===== src/rtl/axis_round_robin_demux.sv =====
// Packet-level 1-to-CHANNEL_NUM AXI4-Stream round-robin distributor with one registered output stage.
// Optional per-channel packet counters are enabled by defining AXIS_RR_DEMUX_PKT_CNT_EN.
module axis_round_robin_demux #(
   parameter int unsigned DATA_WIDTH  = 32,
   parameter int unsigned CHANNEL_NUM = 8,
   parameter int unsigned CNT_WIDTH   = 16,
   localparam int unsigned TKEEP_WIDTH = DATA_WIDTH / 8
) (
   input  logic                               clk_i,
   input  logic                               arstn_i,
   input  logic [CHANNEL_NUM-1:0]             en_i,
   output logic [CHANNEL_NUM-1:0]             sel_o,
   input  logic                               s_axis_tvalid,
   output logic                               s_axis_tready,
   input  logic [DATA_WIDTH-1:0]              s_axis_tdata,
   input  logic [TKEEP_WIDTH-1:0]             s_axis_tkeep,
   input  logic                               s_axis_tlast,
   output logic [CHANNEL_NUM-1:0]             m_axis_tvalid,
   input  logic [CHANNEL_NUM-1:0]             m_axis_tready,
   output logic [CHANNEL_NUM*DATA_WIDTH-1:0]  m_axis_tdata,
   output logic [CHANNEL_NUM*TKEEP_WIDTH-1:0] m_axis_tkeep,
   output logic [CHANNEL_NUM-1:0]             m_axis_tlast
`ifdef AXIS_RR_DEMUX_PKT_CNT_EN
   ,
   output logic [CHANNEL_NUM*CNT_WIDTH-1:0]   pkt_cnt_o
`endif
);

   localparam int unsigned PTR_W = $clog2(CHANNEL_NUM);

   if (DATA_WIDTH % 8 != 0 || CHANNEL_NUM < 2 || CHANNEL_NUM > 32 || CNT_WIDTH < 1)
   begin : g_param_check
      $error("axis_round_robin_demux: invalid parameter set");
   end

   typedef enum logic {StIdle, StActive} state_t;

   state_t                   state_q, state_d;
   logic [PTR_W-1:0]         ptr_q, ptr_d;
   logic [PTR_W-1:0]         grant_q, grant_d;
   logic [PTR_W-1:0]         pick;
   logic [PTR_W-1:0]         grant_inc;
   logic                     found;
   logic                     valid_q;
   logic [PTR_W-1:0]         dst_q;
   logic [DATA_WIDTH-1:0]    data_q;
   logic [TKEEP_WIDTH-1:0]   keep_q;
   logic                     last_q;
   logic                     pop;
   logic                     accept;

   // First enabled channel at or after ptr_q, wrapping around.
   always_comb begin
      pick  = ptr_q;
      found = 1'b0;
      for (int k = 0; k < int'(CHANNEL_NUM); k++) begin
         if (!found && en_i[(int'(ptr_q) + k) % int'(CHANNEL_NUM)]) begin
            found = 1'b1;
            pick  = PTR_W'((int'(ptr_q) + k) % int'(CHANNEL_NUM));
         end
      end
   end

   assign grant_inc = (grant_q == PTR_W'(CHANNEL_NUM - 1)) ? '0 : grant_q + 1'b1;
   assign pop       = valid_q && m_axis_tready[dst_q];
   assign accept    = (state_q == StActive) && s_axis_tvalid && s_axis_tready;

   always_ff @(posedge clk_i or negedge arstn_i) begin
      if (!arstn_i) begin
         state_q <= StIdle;
         ptr_q   <= '0;
         grant_q <= '0;
      end else begin
         state_q <= state_d;
         ptr_q   <= ptr_d;
         grant_q <= grant_d;
      end
   end

   always_comb begin
      state_d       = state_q;
      ptr_d         = ptr_q;
      grant_d       = grant_q;
      s_axis_tready = 1'b0;
      sel_o         = '0;
      unique case (state_q)
         StIdle: begin
            if (|en_i) begin
               state_d = StActive;
               grant_d = pick;
            end
         end
         StActive: begin
            // The single-entry output stage can take a beat whenever it empties this cycle.
            s_axis_tready  = !valid_q || pop;
            sel_o[grant_q] = 1'b1;
            if (s_axis_tvalid && s_axis_tready && s_axis_tlast) begin
               state_d = StIdle;
               ptr_d   = grant_inc;
            end
         end
         default: state_d = StIdle;
      endcase
   end

   always_ff @(posedge clk_i or negedge arstn_i) begin
      if (!arstn_i) begin
         valid_q <= 1'b0;
         dst_q   <= '0;
         data_q  <= '0;
         keep_q  <= '0;
         last_q  <= 1'b0;
      end else if (accept) begin
         valid_q <= 1'b1;
         dst_q   <= grant_q;
         data_q  <= s_axis_tdata;
         keep_q  <= s_axis_tkeep;
         last_q  <= s_axis_tlast;
      end else if (pop) begin
         valid_q <= 1'b0;
      end
   end

   always_comb begin
      m_axis_tvalid        = '0;
      m_axis_tvalid[dst_q] = valid_q;
   end

   assign m_axis_tdata = {CHANNEL_NUM{data_q}};
   assign m_axis_tkeep = {CHANNEL_NUM{keep_q}};
   assign m_axis_tlast = {CHANNEL_NUM{last_q}};

`ifdef AXIS_RR_DEMUX_PKT_CNT_EN
   logic [CHANNEL_NUM*CNT_WIDTH-1:0] cnt_q;

   always_ff @(posedge clk_i or negedge arstn_i) begin
      if (!arstn_i) begin
         cnt_q <= '0;
      end else begin
         for (int i = 0; i < int'(CHANNEL_NUM); i++) begin
            if (pop && last_q && (dst_q == PTR_W'(i))) begin
               cnt_q[i*CNT_WIDTH +: CNT_WIDTH] <= cnt_q[i*CNT_WIDTH +: CNT_WIDTH] + 1'b1;
            end
         end
      end
   end

   assign pkt_cnt_o = cnt_q;
`endif

endmodule


===== config.mk =====
export PLATFORM = asap7
export DESIGN_NAME = axis_round_robin_demux
export DESIGN_NICKNAME = d
export VERILOG_FILES = /design/src/rtl/axis_round_robin_demux.sv
export SDC_FILE = /design/constraint.sdc
export NUM_CORES = 1
export LEC_CHECK = 0
export BUFFER_PORTS_ARGS = -buffer_cell BUFx2_ASAP7_75t_R
export CAP_MARGIN = 20
export CORE_UTILIZATION = 40
export CORNER = BC
export CTS_BUF_LIST = BUFx8_ASAP7_75t_R
export CTS_CLUSTER_SIZE = 8
export DETAILED_ROUTE_END_ITERATION = 7
export PLACE_DENSITY = 0.86
export SLEW_MARGIN = 0
export SYNTH_ARGS = -nofsm -noshare
export SYNTH_HDL_FRONTEND = slang
export SYNTH_SLANG_ARGS = --single-unit
export TNS_END_PERCENT = 20

===== constraint.sdc =====
# times in ps, capacitances in fF
create_clock -name clk_i -period 440 [get_ports clk_i]
set_input_delay 0 -clock clk_i [delete_from_list [all_inputs] [get_ports clk_i]]
set_output_delay 0 -clock clk_i [all_outputs]
set_load 1 [all_outputs]

# Yosys cells after proc, flatten, opt, wreduce, memory -nomap -nowiden
# Index checks and enable logic that the tools add are counted.
# classes
magnitude_cmp,12
n_mux,51
n_bitwise,9
n_addsub,8
n_eq_ne,1
n_reduce_logical,34
# ops
cell,n
$lt 4x5->1 const B,7
$mux 1,30
$bmux 1 s3,9
$mux 3,8
$reduce_or 3->1,7
$logic_and 1x1->1,14
$add 3x3->3 const B,4
$lt 3x4->1 const B,3
$and 8x8->8,1
$logic_not 1->1,8
$mux 8,1
$reduce_or 8->1,1
$and 1x1->1 const A,7
$add 3x1->3 const B,2
$add 3x2->3 const B,2
$demux 1 s3,2
$ge 3x1->1 const B,2
$reduce_and 2->1,2
$eq 3x3->1 const B,1
$pmux 1 s2,1
$reduce_bool 2->1,1
$logic_or 1x1->1,1
$not 1->1,1
# totals
in_bits,56
ff_bits,48
output_inout_bits,313

# Depth between registers and ports, before layout
# logic_depth
depth_word,26
depth_mapped,10

# Least setup slack after synthesis
# No wires, ideal clock.
# synth_timing
path_type,register to register
start,register ptr_q[1]
end,register grant_q[1]
path_buffers,1
slack_ps,180.2
t_arrival_ps,245.0
setup_ps,14.8
stages_incl_launch_ff,9
path_cell_list,DFFASRHQNx1 BUFx2 AND2x2 AOI22x1 AND5x1 AND5x2 OR2x2 OA31x2 OA211x2
# synth_between
elab_chain_len,24
word_cells_on_any_way,58
classes_between,add/sub (7); mux (37); reduce/logical (14)
# synth_rtl
item,line,text
from (decl),39,"logic [PTR_W-1:0] ptr_q, ptr_d;"
from (signal assigned),75,ptr_q <= ptr_d;
$add 3x1->3 / $bmux 1 s3 (equally long branches),"57, 59",
$bmux 1 s3 / $mux 1 (equally long branches),57,if (!found && en_i[(int'(ptr_q) + k) % int'(CHANNEL_NUM)]) begin
$mux 1 (implied by the code),57,
$mux 1 (implied by the code) / $logic_not 1->1 (equally long branches),57,
$logic_and 1x1->1,57,
$mux 1,57,
$logic_not 1->1,57,
$logic_and 1x1->1,57,
[8 not listed],-,
$logic_and 1x1->1,57,
$mux 1,57,
$logic_not 1->1,57,
$logic_and 1x1->1,57,
$mux 1,57,
$logic_not 1->1,57,
$logic_and 1x1->1,57,
$mux 3 *,57,
to (signal assigned),76,grant_q <= grant_d;
to (decl),40,"logic [PTR_W-1:0] grant_q, grant_d;"
# Mark *: on every way between the ends. The rest lies on a longest branch, timed or not. The select of a mux whose other input is x is not followed.
# A chain may end at the register's enable or synchronous reset.

# Final worst setup path
# layout_timing
start,register ptr_q[1]
end,register grant_q[0]
# layout_between
elab_chain_len,24
word_cells_on_any_way,58
classes_between,add/sub (7); mux (37); reduce/logical (14)
# layout_rtl
item,line
$add 3x1->3 / $bmux 1 s3 (equally long branches),57
$bmux 1 s3 / $mux 1 (equally long branches),57
$mux 1 (implied by the code),57
$mux 1 (implied by the code) / $logic_not 1->1 (equally long branches),57
$logic_and 1x1->1,57
$mux 1,57
$logic_not 1->1,57
$logic_and 1x1->1,57
[8 not listed],-
$logic_and 1x1->1,57
$mux 1,57
$logic_not 1->1,57
$logic_and 1x1->1,57
$mux 1,57
$logic_not 1->1,57
$logic_and 1x1->1,57
$mux 3 *,57
# Marked as above.

==> impl_metrics.json <==
{
  "fillers": 803,
  "viasPerCell": 6.37,
  "drtAntennaViolNets": 0,
  "maxCapViolCount": 0,
  "die_w_um": 14.9,
  "cts_buffer_depth": 2,
  "rsz0062_at_grt": "false",
  "dp_cells": 862,
  "finalNonFillerCells": 948,
  "synth-compound-area-share_pct": 17.7,
  "worst_pin_slew_ps": 161,
  "grt_pass1_wl_mm": 2.87,
  "end_kind": "register",
  "fin_nets": 909,
  "period_share_pct": 72.5,
  "setup_violations": 0,
  "drt_first_iter_violations": 158,
  "synth-xor-area-share_pct": 1.94,
  "overflow": 0,
  "routed_wl_mm": 1.92,
  "multiInputGateArea_um2": 25.3,
  "clock-skew-final_ps": 2.64,
  "post_drt_wl_per_cell_um": 2.02,
  "ios": 369,
  "tns_ps": 0,
  "fp.coreArea_um2": 164,
  "drc": 0,
  "die-area_um2": 223,
  "start_kind": "register",
  "layout_common_cells": "BUFx2 (446), INVx1 (56), AND3x1 (51), AO21x1 (50)",
  "fin_area_um2": 84.9,
  "cp_max_fo": 17,
  "layout-drive-gt1-share_pct": 61.4,
  "max-slew-margin-rel_pct": 49.6,
  "clk_latency_ps": 39,
  "grt_pass1_vias": 5533,
  "slew_violations": 0,
  "worst-r2r-setup-slack_ps": 121,
  "cts_setup_buffers": 0,
  "die_y_um": 14.9,
  "regArea_um2": 18.2,
  "avgSynthCellArea_um2": 0.106,
  "worstPathRequired_ps": 466,
  "yosysWarnings": 1,
  "finalHoldViolCount": 0,
  "rr_worst_depth": 8,
  "io_buffers": 368,
  "placed_area_um2": 78.0,
  "status": "finished clean",
  "n_antenna_cell": 0,
  "cts_tree": "built",
  "worstSetupPathType": "reg -> reg",
  "synth_comb_area_leader": "buffers and inverters",
  "ys_ff_latch": 48,
  "timing.fmax_mhz": 3130,
  "gp_congestion": 0.600,
  "initial_core_util_pct": 40.9,
  "cts.sinks": 48,
  "vdd_drop_max_v": 0.00470,
  "powerDensity_nw_per_um2": 24100,
  "path_clk_slew_ps": 16,
  "vias": 6041,
  "cts_resized": 0,
  "syn2layout_area_growth_pct": 26.6,
  "syn_inst": 632,
  "first_pass_iters": 4,
  "grt_max_degree": 49,
  "cp.arrival_ps": 345,
  "layout_commonest_cell": "BUFx2",
  "p_leak_nw": 44.1,
  "hold_path_class": "in -> async",
  "hold_buffers": 78,
  "synth_area_um2": 67.1,
  "rows": 47,
  "cts_htree_levels": 2,
  "grt_usage_pct": 9.81,
  "synth-simple-area-share_pct": 18.2,
  "synth-adder-area-share_pct": 0,
  "hpwlAfterDp_mm": 1.49,
  "period_minus_slack_ps": 319,
  "cts_buffers": 5,
  "synth_seq_area_share_pct": 27.1,
  "r2r-end": "grant_q[0]",
  "yosysUniqueCellTypes": 37,
  "cts.root.buffer_cell": "BUFx8",
  "rr_startpoint": "ptr_q[1]"
}
-- flip-flops by register name, indices dropped and copies added, names as in the netlist --
register,flops
data_q,32
ptr_q,3
state_q,1
keep_q,4
valid_q,1
grant_q,3
last_q,1
dst_q,3
-- critical path, cell delays in order (launching register included) --
cell and delay, ps:
DFFASRHQNx1 80, INVx1 40, OA211x2 44, OR3x1 33, AND2x2 24, AND5x2 23
OR4x1 28, XNOR2x1 10, OA21x2 19
-- area by class of cell --
class | instances | area share [%]
sequential | 48 | 21.4
inverter | 57 | 2.95
clock buffer | 6 | 1.24
tap | 94 | 3.23
clock inverter | 2 | 0.189
multi-input combinational | 244 | 29.9
timing repair buffer | 449 | 38.6
tie | 48 | 2.47
-- worst max-delay path by stage --
stage                     startpoint          to
after floorplan             ptr_q[1]  grant_q[1]
after global placement      ptr_q[1]  grant_q[0]
after detailed placement    ptr_q[1]  grant_q[0]
after CTS                   ptr_q[1]  grant_q[0]
after global routing        ptr_q[1]  grant_q[0]
final                       ptr_q[1]  grant_q[0]
-- metal layers --
| metal | up-vias | global-route usage (%) | wire, um |
|---|---|---|---|
| M1 | 2190 | - | - |
| M2 | 2993 | 19.5 | 579 |
| M3 | 620 | 19.8 | 909 |
| M4 | 238 | 3.51 | 248 |
| M5 | 0 | 5.20 | 183 |
| M6 | 0 | 0 | 0 |
| M7 | - | 0 | 0 |
-- cell usage after synthesis (all sizes together) --
cell type,number,area [um^2]
OA211,17,1.98
AND4,4,0.408
XOR2,1,0.160
AND3,51,4.46
AND2,17,1.49
NOR2,6,0.525
AOI21,3,0.350
AO22,2,0.262
OA21,12,1.22
AOI22,3,0.437
AO32,1,0.117
NOR3,7,1.12
OAI21,8,0.933
BUF,282,21.0
AO21,50,4.37
AO221,1,0.146
XNOR2,7,1.14
AOI221,1,0.204
OR3,11,0.962
OR2,6,0.525
NAND2,19,1.72
AO211,1,0.233
OR5,3,0.350
AOI211,5,0.875
AND5,2,0.408
TIEHI,1,0.0437
OA22,2,0.292
INV,57,2.51
OA31,2,0.437
DFFASRHQN,48,18.2
OR4,2,0.204
-- report_power, final --
part / leakage (nW) / switching (mW) / internal, mW
clock network: 1.03 / 0.0582 / 0.0644
registers: 5.58 / 0.0605 / 0.281
logic: 37.5 / 0.783 / 0.798
-- kinds of logic after synthesis --
family | count (synthesis)
flops | 48
other cells | 1
buf+inv | 339
xor+xnor | 8
compound gates | 108
simple gates | 128
-- stage by stage --
stage / hold WS (ps) / worst slack [ps] / util [%] / total power, mW
after floorplan: -16.9 / 180 / - / 1.69
after global placement: 16.4 / 131 / 47.6 / 1.89
after detailed placement: 16.7 / 128 / 47.6 / 1.90
after CTS: 4.99 / 126 / 51.8 / 2.05
after global routing: 5.28 / 111 / 51.8 / 2.13
final: 3.27 / 121 / 51.8 / 2.04
Power figures use the tool's default switching activity.
